File: src/rtl/pio_svc_pkg.sv
// rtl/pio_svc_pkg.sv - shared FSM states, PIO register map and counter helpers for pio_irq_servicer
package pio_svc_pkg;

   typedef enum logic [2:0] {
      S_IDLE,
      S_RD_CAP,
      S_WAIT_CAP,
      S_CLR,
      S_RD_DAT,
      S_WAIT_DAT,
      S_EMIT
   } svc_state_t;

   localparam logic [1:0] PIO_ADDR_DATA = 2'd0;
   localparam logic [1:0] PIO_ADDR_MASK = 2'd2;
   localparam logic [1:0] PIO_ADDR_CAP  = 2'd3;

   localparam int SPUR_CNT_W = 8;

   function automatic logic [SPUR_CNT_W-1:0] sat_inc(input logic [SPUR_CNT_W-1:0] v);
      return (&v) ? v : v + SPUR_CNT_W'(1);
   endfunction

endpackage

File: src/rtl/pio_irq_servicer_rr_arbiter.sv
// rtl/pio_irq_servicer_rr_arbiter.sv - combinational round-robin arbiter
// Grants the first requester strictly after the last-grant pointer, wrapping around.
module rr_arbiter #(
   parameter int N   = 4,
   parameter int IDW = 2
) (
   input  logic [N-1:0]   req,
   input  logic [IDW-1:0] last,
   output logic [N-1:0]   gnt,
   output logic [IDW-1:0] gnt_idx,
   output logic           gnt_valid
);

   logic [IDW-1:0] j;

   always_comb begin
      gnt       = '0;
      gnt_idx   = '0;
      gnt_valid = 1'b0;
      j         = '0;
      for (int k = 1; k <= N; k++) begin
         j = IDW'((int'(last) + k) % N);
         if (!gnt_valid && req[j]) begin
            gnt_valid = 1'b1;
            gnt[j]    = 1'b1;
            gnt_idx   = j;
         end
      end
   end

endmodule

File: src/rtl/pio_irq_servicer.sv
// rtl/pio_irq_servicer.sv - round-robin servicer for edge-capture PIO interrupts
// Define PIO_SVC_DATA_SNAP_EN to add the addr-0 data snapshot after each clear.
module pio_irq_servicer
   import pio_svc_pkg::*;
#(
   parameter int NUM_SRC = 4,
   parameter int PIO_W   = 2,
   parameter int SRC_IDW = $clog2(NUM_SRC)
) (
   input  logic                    clk,
   input  logic                    reset,
   input  logic [NUM_SRC-1:0]      src_irq,
   input  logic [NUM_SRC-1:0]      src_en,
   output logic [NUM_SRC-1:0]      m_chipselect,
   output logic [1:0]              m_address,
   output logic                    m_write_n,
   output logic [31:0]             m_writedata,
   input  logic [NUM_SRC*32-1:0]   m_readdata,
   output logic                    evt_valid,
   input  logic                    evt_ready,
   output logic [SRC_IDW-1:0]      evt_src,
   output logic [PIO_W-1:0]        evt_edges,
   output logic [PIO_W-1:0]        evt_data,
   output logic [SPUR_CNT_W-1:0]   spurious_cnt,
   output logic                    busy
);

   svc_state_t          state;
   logic [SRC_IDW-1:0]  rr_ptr;
   logic [SRC_IDW-1:0]  gnt_idx;
   logic [NUM_SRC-1:0]  gnt_oh;
   logic [NUM_SRC-1:0]  pending;
   logic [NUM_SRC-1:0]  arb_gnt;
   logic [SRC_IDW-1:0]  arb_idx;
   logic                arb_valid;
   logic [PIO_W-1:0]    rd_low [NUM_SRC];
   logic [PIO_W-1:0]    rd_slice;
   logic                unused_rd;

   assign pending = src_irq & src_en;

   rr_arbiter #(
      .N   (NUM_SRC),
      .IDW (SRC_IDW)
   ) u_arb (
      .req       (pending),
      .last      (rr_ptr),
      .gnt       (arb_gnt),
      .gnt_idx   (arb_idx),
      .gnt_valid (arb_valid)
   );

   always_comb begin
      for (int i = 0; i < NUM_SRC; i++) begin
         rd_low[i] = m_readdata[i*32 +: PIO_W];
      end
   end

   // Only the low PIO_W bits of each slave word carry information.
   assign unused_rd = ^m_readdata;
   assign rd_slice  = rd_low[gnt_idx];
   assign gnt_oh    = NUM_SRC'(1) << gnt_idx;
   assign busy      = (state != S_IDLE);

`ifdef PIO_SVC_DATA_SNAP_EN
   logic [PIO_W-1:0] data_q;
   assign evt_data = data_q;
`else
   assign evt_data = '0;
`endif

   always_ff @(posedge clk or posedge reset) begin
      if (reset) begin
         state        <= S_IDLE;
         rr_ptr       <= SRC_IDW'(NUM_SRC - 1);
         gnt_idx      <= '0;
         m_chipselect <= '0;
         m_address    <= PIO_ADDR_DATA;
         m_write_n    <= 1'b1;
         m_writedata  <= '0;
         evt_valid    <= 1'b0;
         evt_src      <= '0;
         evt_edges    <= '0;
         spurious_cnt <= '0;
`ifdef PIO_SVC_DATA_SNAP_EN
         data_q       <= '0;
`endif
      end else begin
         case (state)
            S_IDLE: begin
               if (arb_valid) begin
                  gnt_idx      <= arb_idx;
                  m_chipselect <= arb_gnt;
                  m_address    <= PIO_ADDR_CAP;
                  m_write_n    <= 1'b1;
                  state        <= S_RD_CAP;
               end
            end
            S_RD_CAP: begin
               m_chipselect <= '0;
               state        <= S_WAIT_CAP;
            end
            S_WAIT_CAP: begin
               if (rd_slice == '0) begin
                  spurious_cnt <= sat_inc(spurious_cnt);
                  rr_ptr       <= gnt_idx;
                  state        <= S_IDLE;
               end else begin
                  evt_edges    <= rd_slice;
                  m_chipselect <= gnt_oh;
                  m_address    <= PIO_ADDR_CAP;
                  m_write_n    <= 1'b0;
                  m_writedata  <= {{(32-PIO_W){1'b0}}, rd_slice};
                  state        <= S_CLR;
               end
            end
            S_CLR: begin
               m_write_n <= 1'b1;
`ifdef PIO_SVC_DATA_SNAP_EN
               m_chipselect <= gnt_oh;
               m_address    <= PIO_ADDR_DATA;
               state        <= S_RD_DAT;
`else
               m_chipselect <= '0;
               evt_valid    <= 1'b1;
               evt_src      <= gnt_idx;
               state        <= S_EMIT;
`endif
            end
`ifdef PIO_SVC_DATA_SNAP_EN
            S_RD_DAT: begin
               m_chipselect <= '0;
               state        <= S_WAIT_DAT;
            end
            S_WAIT_DAT: begin
               data_q    <= rd_slice;
               evt_valid <= 1'b1;
               evt_src   <= gnt_idx;
               state     <= S_EMIT;
            end
`endif
            S_EMIT: begin
               // Bus stays quiet while stalled; new edges wait in the slaves.
               if (evt_ready) begin
                  evt_valid <= 1'b0;
                  rr_ptr    <= gnt_idx;
                  state     <= S_IDLE;
               end
            end
            default: begin
               m_chipselect <= '0;
               m_write_n    <= 1'b1;
               evt_valid    <= 1'b0;
               state        <= S_IDLE;
            end
         endcase
      end
   end

endmodule

File: config.mk
export PLATFORM = ihp-sg13g2
export DESIGN_NAME = pio_irq_servicer
export DESIGN_NICKNAME = d
export VERILOG_FILES = /design/src/rtl/pio_svc_pkg.sv /design/src/rtl/pio_irq_servicer_rr_arbiter.sv /design/src/rtl/pio_irq_servicer.sv
export SDC_FILE = /design/constraint.sdc
export NUM_CORES = 1
export LEC_CHECK = 0
export CELL_PAD_IN_SITES_DETAIL_PLACEMENT = 1
export CELL_PAD_IN_SITES_GLOBAL_PLACEMENT = 2
export CORE_ASPECT_RATIO = 2
export CORE_MARGIN = 20
export CORE_UTILIZATION = 29
export CTS_CLUSTER_DIAMETER = 150
export DETAILED_ROUTE_END_ITERATION = 8
export DONT_BUFFER_PORTS = 1
export PLACE_DENSITY = 0.77
export SETUP_SLACK_MARGIN = 0.05
export SLEW_MARGIN = 20
export SYNTH_ARGS = -nofsm -noshare
export SYNTH_HDL_FRONTEND = slang
export SYNTH_SLANG_ARGS = --single-unit
File: constraint.sdc
create_clock -name clk -period 1.15 [get_ports clk]
set_clock_uncertainty 0.05 [all_clocks]
set_input_delay 0.1725 -clock clk [delete_from_list [all_inputs] [get_ports clk]]
set_output_delay 0.1725 -clock clk [all_outputs]
set_load 0.01 [all_outputs]
==> results of run 1 <==
[power breakdown]
part	switching (mW)	internal (mW)
clock network	0.222	0.336
registers	0.227	1.70
logic	0.651	0.586
total	1.10	2.62
[critical path, cell delays in order (launching register included)]
cell and delay, ps:
dfrbpq_2 190, mux4_1 240, buf_2 90, a221oi_1 140, buf_2 130, mux2_2 170
[sequential cells by signal, indices dropped and copies added (netlist names), 2 cells and up]
| name | count |
|---|---|
| rr_ptr | 2 |
| evt_edges | 2 |
| evt_src | 2 |
| spurious_cnt | 8 |
| gnt_idx | 2 |
| m_chipselect | 4 |
| state | 3 |
[final timing paths]
kind                             from               to  slack (ps)
max                        gnt_idx[0]  m_chipselect[3]           9
min                         evt_ready         state[2]         160
max reg2reg                gnt_idx[0]  m_chipselect[3]           9
min reg2reg                evt_src[0]       evt_src[0]         270
max in group asynchronous       reset        rr_ptr[1]         530
min in group asynchronous       reset         state[0]         280
[final cells by class]
cell class / instances / area [µm²] / area share
multi-input combinational: 118 / 1290 / 0.391
clock buffer: 6 / 125 / 0.0379
clock inverter: 2 / 10.9 / 0.00330
tie: 32 / 232 / 0.0704
timing repair buffer: 37 / 299 / 0.0907
inverter: 12 / 65.3 / 0.0198
sequential: 26 / 1280 / 0.386
[routing by layer]
layer   share of wire  global-route usage  vias to the layer above  routed length [µm]
Metal5              0                   0                        -                   0
Metal4          0.020                   0                        0                 140
Metal3           0.40              0.0641                       19                2760
Metal2           0.58               0.135                      588                3980
Metal1              -                   -                      699                   -
[kinds of logic (layout without fill, tap and decap cells)]
family / after synthesis / in the layout / share of synthesized area
buffers and inverters: 54 / 57 / 0.143
AO/OA/AOI/OAI: 32 / 32 / 0.115
multiplexers: 7 / 7 / 0.0635
XOR/XNOR: 5 / 5 / 0.0244
other: 1 / 32 / 0.00244
flip-flops: 26 / 26 / 0.429
AND/OR/NAND/NOR: 74 / 74 / 0.223
[per-stage QoR]
stage	setup WS, ps	area, µm²	hold slack, ps
finish	8.99	3300	161
CTS	-18.5	3260	171
global route	-59.0	3300	164
global placement	-65.0	3080	262
detailed placement	-60.1	3080	274
floorplan	-18.5	3200	238
[repair_timing]
action,in CTS,in global routing
gates resized for setup,5,9
setup endpoints to repair,8,15
hold buffers,0,0
pin swaps,4,3
setup buffers,3,1
[cell usage in the layout (no fill, tap or decap), types with 4 or more instances in the layout]
cell,count
tielo,32
nand2_1,19
a21o_1,4
buf_1,29
buf_2,8
nand3_1,8
inv_1,14
nand2b_1,8
a22oi_1,8
buf_8,6
a221oi_1,4
dfrbpq_1,25
nor2_1,10
and2_1,6
o21ai_1,13
==> impl_metrics.csv, run 1 <==
group,metric,value,unit
outcome,status,"finished, final reports clean",
sta,finalCriticalPeriod,1140,ps
floorplan,taps,0,
clock_network,clkTransAtPathRegs,30,ps
logic_synthesis,synthTopCellsByCount,"39 x buf_1, 26 x dfrbpq_1, 22 x nand2_1",
finish,fill_cells,742,
power_and_ir_drop,total_power,3.72,mW
logic_synthesis,synth_top_area_share,0.429,
sta,drv_slew,0,
floorplan,dieArea,0.0204,mm²
worst_setup_path,arrival,1120,ps
clock_network,clockRootBuffer,"buf_8",
global_route,grt_pass1_vias,1383,
worst_setup_path,crit_type,"flop to flop",
sta,rsz0062_at_grt,"yes",
drt,viasPerCell,5.61,
global_route,grt_util_all_layers,0.0476,
sta,slew_headroom,0.918,
logic_synthesis,syn_area,0.00297,mm²
worst_setup_path,cp_max_fo,4,
worst_setup_path,start_kind,"flop",
drt,drc_errors,0,
sta,setup_viol,0,
drt,ant_nets,0,
placed_design,place_congestion,0.549,
logic_synthesis,yosys.cell_count.top_type,"buf_1",
power_and_ir_drop,ir_drop,2.98,mV
finish,fin_nets,371,
finish,finalNonFillerCells,233,
drt,num_vias,1306,
logic_synthesis,syn_avg_cell_area,14.9,µm²
global_route,grt_first_pass_wirelength,10200,µm
worst_hold_path,hold_depth,3,
sta,min_period_over_period,0.992,
clock_network,clkSinkCount,26,
worst_setup_path,worstRegToRegCells,5,
worst_setup_path,cp_data_required_time,1120,ps
sta,tns,0,ps
placed_design,port_buffers,0,
drt,first_pass_iters,4,
clock_network,cts.path.max_buffers,2,
sta,fmaxAchievable,876,MHz
sta,drv_fanout,0,
finish,utilization,0.332,
floorplan,die_height,183,µm
logic_synthesis,synthCells,199,
drt,wl_per_cell,29.5,µm
sta,hold_viol_final,0,
global_route,grt-ovfl-total,0,
drt,routed_wl,6880,µm
global_route,grt_max_degree,9,
logic_synthesis,yosys-top-cells-area,"dfrbpq_1 43%, buf_1 9.5%, nand2_1 5.4%",
power_and_ir_drop,power_density,1130,mW/mm²
clock_network,clk_latency,140,ps
sta,worst_pin_slew,205,ps
worst_setup_path,endpoint_kind,"flop",
finish,antenna_cells,0,
logic_synthesis,synth_ff_type,"dfrbpq_1",
floorplan,start_util,0.299,
logic_synthesis,ys_ff_latch,26,
floorplan,rows,37,
floorplan,core,0.00994,mm²
logic_synthesis,yosysWarnings,1,
floorplan,die_w,112,µm
finish,drive_gt1_frac,0.116,
clock_network,numCtsBuffers,5,
clock_network,tritoncts,"done",
logic_synthesis,synth_cell_types,33,
placed_design,hpwl,5930,µm
placed_design,dp_cells,221,
worst_hold_path,holdCritPathClass,"primary input to flop",
logic_synthesis,synth.largest_area_cell,"dfrbpq_1",
finish,syn_to_final_growth,11.0,%
clock_network,h-tree-depth,2,
global_route,antenna_found_initial,0,
floorplan,num_io_pins,194,
logic_synthesis,yosysSeqAreaShare,0.429,
drt,drt-initial-drc-count,47,
power_and_ir_drop,p_leak,407,nW
flow_run,cap_viol_max_count,0,
Power figures use the tool's default switching activity.
==> run 2: changes to the inputs <==
- CELL_PAD_IN_SITES_DETAIL_PLACEMENT: 1 -> not set
- CELL_PAD_IN_SITES_GLOBAL_PLACEMENT: 2 -> not set
- CORE_UTILIZATION: 29 -> 35
- PLACE_DENSITY: 0.77 -> 0.52
==> impl_metrics.csv, run 2 (synthesized netlist as in run 1, its figures left out) <==
group,metric,value,unit
outcome,status,"finished, final reports clean",
clock_network,clockRootBuffer,"buf_4",
floorplan,rows,33,
power_and_ir_drop,switching_power,1.05,mW
drt,drt-initial-drc-count,54,
floorplan,taps,0,
global_route,grt_max_degree,9,
finish,regMostFlops,"spurious_cnt",
drt,routed_wl,6210,µm
placed_design,pre_cts_ws,-61.9,ps
floorplan,die_w,105,µm
floorplan,die_height,170,µm
finish,final_cell_mix,"32 x tielo, 24 x buf_1, 24 x dfrbpq_1",
power_and_ir_drop,ir_drop,5.71,mV
power_and_ir_drop,swShare,0.299,
sta,setup_ws,12.5,ps
clock_network,clkSinkCount,26,
power_and_ir_drop,p_leak,314,nW
finish,drive_gt1_frac,0.102,
sta,finalCriticalPeriod,1140,ps
sta,fmaxAchievable,879,MHz
worst_setup_path,endpoint_kind,"flop",
drt,viasPerCell,5.80,
drt,first_pass_iters,4,
worst_setup_path,arrival,1170,ps
finish,fill_cells,532,
floorplan,dieArea,0.0179,mm²
sta,setup_viol,0,
power_and_ir_drop,p_seq_frac,0.548,
sta,rsz0062_at_grt,"yes",
worst_setup_path,crit_type,"flop to flop",
drt,drc_errors,0,
finish,finalNonFillerCells,225,
power_and_ir_drop,intPower,2.47,mW
finish,largest_register_ffs,8,
finish,antenna_cells,0,
finish,multiInputGateArea,0.00128,mm²
clock_network,h-tree-depth,2,
floorplan,start_util,0.368,
placed_design,port_buffers,0,
flow_run,cap_viol_max_count,0,
worst_hold_path,holdCritPathClass,"primary input to flop",
placed_design,hpwl,5230,µm
sta,hold_viol_final,0,
worst_setup_path,cp_max_fo,4,
drt,wl_per_cell,27.6,µm
finish,seqCellArea,0.00128,mm²
clock_network,clk_latency,200,ps
global_route,grt_pass1_vias,1299,
global_route,grt_util_all_layers,0.0487,
clock_network,tritoncts,"done",
clock_network,cts.path.max_buffers,2,
finish,top_regs,"spurious_cnt (8), m_chipselect (4), state (3)",
finish,syn_to_final_growth,7.57,%
drt,dr_wl_metal4,66,µm
drt,routed.top_layer,"Metal4",
clock_network,numCtsBuffers,5,
drt,routed-wl-metal3,2770,µm
drt,metal2_length,3370,µm
power_and_ir_drop,power_density,1100,mW/mm²
power_and_ir_drop,total_power,3.52,mW
drt,ant_nets,0,
finish,layout_commonest_cell,"tielo",
placed_design,place_congestion,0.556,
floorplan,core,0.00808,mm²
finish,fin_nets,363,
global_route,grt_first_pass_wirelength,9070,µm
global_route,antenna_found_initial,0,
worst_setup_path,cp_data_required_time,1180,ps
clock_network,hold_buffers,0,
sta,worst_pin_slew,229,ps
floorplan,num_io_pins,194,
drt,num_vias,1305,
sta,drv_slew,0,
clock_network,clkTransAtPathRegs,50,ps
worst_setup_path,start_kind,"flop",
global_route,grt-ovfl-total,0,
sta,drv_fanout,0,
sta,min_period_over_period,0.989,
power_and_ir_drop,comb_power_share,0.348,
power_and_ir_drop,power_frac_clock,0.104,
placed_design,dp_cells,212,
sta,slew_headroom,0.908,
run 2: changes by cell type in the layout (fill, tap and decap cells not counted), moves of 2 or more:
cell,change
buf_1,-5
nand2_2,-2
buf_8,-5
buf_4,+7
buf_2,-5
nand2_1,+2
run 2: path summary, 6_finish.rpt:
kind | endpoint | from | cells after the start | slack [ps]
worst max-delay path | rr_ptr[1] | gnt_idx[0] | 6 | 10
worst min register to register | evt_valid | evt_valid | 2 | 280
worst max register to register | rr_ptr[1] | gnt_idx[0] | 6 | 10
max in group asynchronous | evt_src[1] | reset | 2 | 620
worst min-delay path | evt_valid | evt_ready | 3 | 90
min in group asynchronous | rr_ptr[0] | reset | 1 | 130
run 2: layout make-up:
cell class,count,share of cell area
clock buffers,6,0.0250
clock inverters,2,0.00341
inverters,12,0.0210
multi-input cells,118,0.401
flip-flops and latches,26,0.400
tie cells,32,0.0726
repair buffers,29,0.0772
run 2: worst max-delay path: stages (launching register included):
cell      delay [ps]
dfrbpq_2         200
mux4_1           280
buf_1            100
nand2_2           40
buf_2             80
and2_2           110
mux2_1           160
run 2: routing by layer:
layer / vias up / GRT usage
Metal2: 603 / 0.126
Metal5: - / 0
Metal3: 18 / 0.0748
Metal1: 684 / -
Metal4: 0 / 0
run 2: metrics by stage:
step           setup TNS, ps  hold slack, ps  instance area [µm²]  utilization
2_1_floorplan          -18.5             238                 3200            -
3_3_place_gp           -52.1             269                 3020        0.373
3_5_place_dp           -88.8             273                 3020        0.373
4_1_cts                    0            80.7                 3160        0.391
5_1_grt                -53.0            83.0                 3200        0.396
6_report                   0            91.8                 3200        0.396
run 2: power groups by stage:
stage / clock, mW / sequential (mW) / combinational (mW)
2_1_floorplan: 0 / 1.89 / 0.929
3_3_place_gp: 0 / 1.93 / 1.09
3_5_place_dp: 0 / 1.95 / 1.12
4_1_cts: 0.382 / 1.94 / 1.18
5_1_grt: 0.410 / 1.97 / 1.35
6_report: 0.367 / 1.93 / 1.23
run 2: what timing repair did:
| item | 4_1_cts | 5_1_grt |
|---|---|---|
| pin swaps | 2 | 5 |
| setup buffers | 4 | 2 |
| gates resized for setup | 2 | 9 |
| endpoints found under the setup margin | 6 | 17 |
==> run 3: changes to the inputs <==
- CORE_ASPECT_RATIO: 2 -> not set
- CORE_UTILIZATION: 35 -> 44
- PLACE_DENSITY: 0.52 -> 0.62
- SYNTH_HIERARCHICAL: not set -> 1
==> impl_metrics.csv, run 3 <==
group,metric,value,unit
sta,setup_viol,14,
worst_setup_path,crit_type,"flop to flop",
clock_network,clk_latency,190,ps
sta,drv_fanout,0,
finish,antenna_cells,0,
global_route,antenna_found_initial,0,
global_route,grt_max_degree,9,
placed_design,pre_cts_ws,-114,ps
clock_network,clockRootBuffer,"buf_4",
sta,min_period_over_period,1.04,
finish,drive_gt1_frac,0.0890,
drt,drt-initial-drc-count,47,
sta,slew_headroom,0.913,
sta,hold_viol_final,0,
drt,viasPerCell,5.81,
finish,regMostFlops,"spurious_cnt",
power_and_ir_drop,ir_drop,4.92,mV
clock_network,numCtsBuffers,5,
logic_synthesis,synth_ff_type,"dfrbpq_1",
finish,top_regs,"spurious_cnt (8), m_chipselect (4), state (3)",
global_route,grt-ovfl-total,0,
drt,first_pass_iters,4,
logic_synthesis,synthTopCellsByCount,"37 x buf_1, 26 x dfrbpq_1, 18 x inv_1",
worst_setup_path,worstRegToRegCells,4,
placed_design,place_congestion,0.587,
floorplan,core,0.00655,mm²
worst_setup_path,cp_max_fo,4,
worst_setup_path,crit_slowest_cell,"mux4_1",
floorplan,rows,21,
finish,largest_register_ffs,8,
clock_network,h-tree-depth,2,
finish,finalNonFillerCells,236,
drt,routed_wl,5920,µm
placed_design,hpwl,4940,µm
finish,utilization,0.502,
sta,setup_ws,-43.8,ps
finish,seqCellArea,0.00128,mm²
drt,ant_nets,0,
worst_setup_path,cp_data_required_time,1170,ps
placed_design,port_buffers,0,
sta,fmaxAchievable,838,MHz
finish,multiInputGateArea,0.00132,mm²
outcome,status,"finished with violations",
finish,fill_cells,396,
clock_network,hold_buffers,0,
sta,drv_slew,0,
global_route,grt_util_all_layers,0.0549,
drt,drc_errors,0,
worst_hold_path,hold_depth,3,
floorplan,num_io_pins,194,
worst_setup_path,arrival,1210,ps
clock_network,tritoncts,"done",
logic_synthesis,yosysWarnings,4,
floorplan,die_w,123,µm
outcome,failed_checks,"setup timing",
worst_setup_path,endpoint_kind,"flop",
logic_synthesis,synth_cell_types,30,
sta,rsz0062_at_grt,"yes",
clock_network,clkTransAtPathRegs,50,ps
power_and_ir_drop,p_leak,215,nW
logic_synthesis,yosys-top-cells-area,"dfrbpq_1 42%, buf_1 8.9%, a21oi_1 4.2%",
finish,final_cell_mix,"32 x tielo, 27 x buf_1, 25 x dfrbpq_1",
sta,finalCriticalPeriod,1190,ps
global_route,grt_pass1_vias,1479,
finish,final_area,0.00329,mm²
drt,num_vias,1370,
worst_hold_path,holdCritPathClass,"primary input to flop",
floorplan,dieArea,0.0151,mm²
logic_synthesis,synth_top_area_share,0.421,
placed_design,place_area,0.00316,mm²
finish,syn_to_final_growth,8.88,%
finish,layout_commonest_cell,"tielo",
floorplan,taps,0,
floorplan,die_height,123,µm
global_route,grt_first_pass_wirelength,9350,µm
floorplan,start_util,0.461,
flow_run,cap_viol_max_count,0,
clock_network,clkSinkCount,26,
power_and_ir_drop,power_density,1090,mW/mm²
logic_synthesis,yosys.cell_count.top_type,"buf_1",
sta,worst_pin_slew,219,ps
drt,wl_per_cell,25.1,µm
worst_setup_path,start_kind,"flop",
logic_synthesis,yosysSeqAreaShare,0.421,
logic_synthesis,ys_ff_latch,26,
logic_synthesis,synth.largest_area_cell,"dfrbpq_1",
placed_design,dp_cells,226,
worst_setup_path,crit_chain,"mux4_1 > or4_1 > nor2_1 > xor2_1",
power_and_ir_drop,total_power,3.60,mW
worst_setup_path,max_stage_delay,290,ps
clock_network,cts.path.max_buffers,2,
logic_synthesis,synthCells,204,
logic_synthesis,syn_area,0.00302,mm²
logic_synthesis,syn_avg_cell_area,14.8,µm²
finish,fin_nets,375,
[run 3: cell count changes after synthesis, sizes merged, moves of 4 or more]
cell,delta
mux2,+4
nand2,-6
nor2,-5
nor3,+5
a21oi,+11
inv,+6
[run 3: layout make-up]
cell class | instances | area share
Multi-Input combinational cell | 119 | 0.402
Clock buffer | 5 | 0.0221
Timing Repair Buffer | 34 | 0.0849
Clock inverter | 2 | 0.00331
Inverter | 18 | 0.0298
Tie cell | 32 | 0.0706
Sequential cell | 26 | 0.388
[run 3: repair_timing]
| action | in CTS | in global routing |
|---|---|---|
| setup buffers | 2 | 1 |
| pin swaps | 4 | 4 |
| setup endpoints to repair | 18 | 19 |
| endpoints found under the hold margin | 0 | 0 |
| gates resized for setup | 5 | 3 |
[run 3: worst paths after layout]
path	from	to	slack, ps
worst max-delay path	gnt_idx[0]	spurious_cnt[0]	-40
worst min-delay path	evt_ready	state[2]	100
worst max register to register	gnt_idx[0]	spurious_cnt[0]	-40
worst min register to register	evt_src[0]	evt_src[0]	270
max in group asynchronous	reset	evt_valid	620
min in group asynchronous	reset	spurious_cnt[3]	140
[run 3: cell families (layout without fill, tap and decap cells)]
| logic type | Yosys count | count (layout) | synth area share |
|---|---|---|---|
| and+or+nand+nor | 63 | 63 | 0.194 |
| AOI/OAI and AO/OA | 41 | 41 | 0.140 |
| xor gates and xnor gates | 5 | 5 | 0.0240 |
| muxes | 10 | 10 | 0.0738 |
| DFF | 26 | 26 | 0.421 |
| other | 1 | 32 | 0.00240 |
| buffers and inverters | 58 | 59 | 0.145 |
[run 3: stage by stage]
stage / hold WS [ps] / TNS [ps]
6_report: 97.3 / -316
5_1_grt: 93.5 / -1270
4_1_cts: 94.0 / -412
3_5_place_dp: 247 / -1280
3_3_place_gp: 237 / -1020
2_1_floorplan: 238 / -157
[run 3: metal layers]
layer   GRT usage  up-vias  wire (µm)
Metal5          0        -          0
Metal4          0        0        110
Metal1          -      711          -
Metal3      0.102       28       3170
Metal2      0.119      631       2640
[run 3: worst max-delay path, delay by kind of cell, from the launching register on]
| family | cells | cell delay, ps |
|---|---|---|
| flip-flops | 1 | 220 |
| AND/OR/NAND/NOR | 2 | 390 |
| XOR/XNOR | 1 | 120 |
| multiplexers | 1 | 290 |
[run 3: where the power goes]
| group | switching (mW) | internal, mW |
|---|---|---|
| Combinational | 0.724 | 0.603 |
| Sequential | 0.214 | 1.70 |
| Clock | 0.189 | 0.166 |
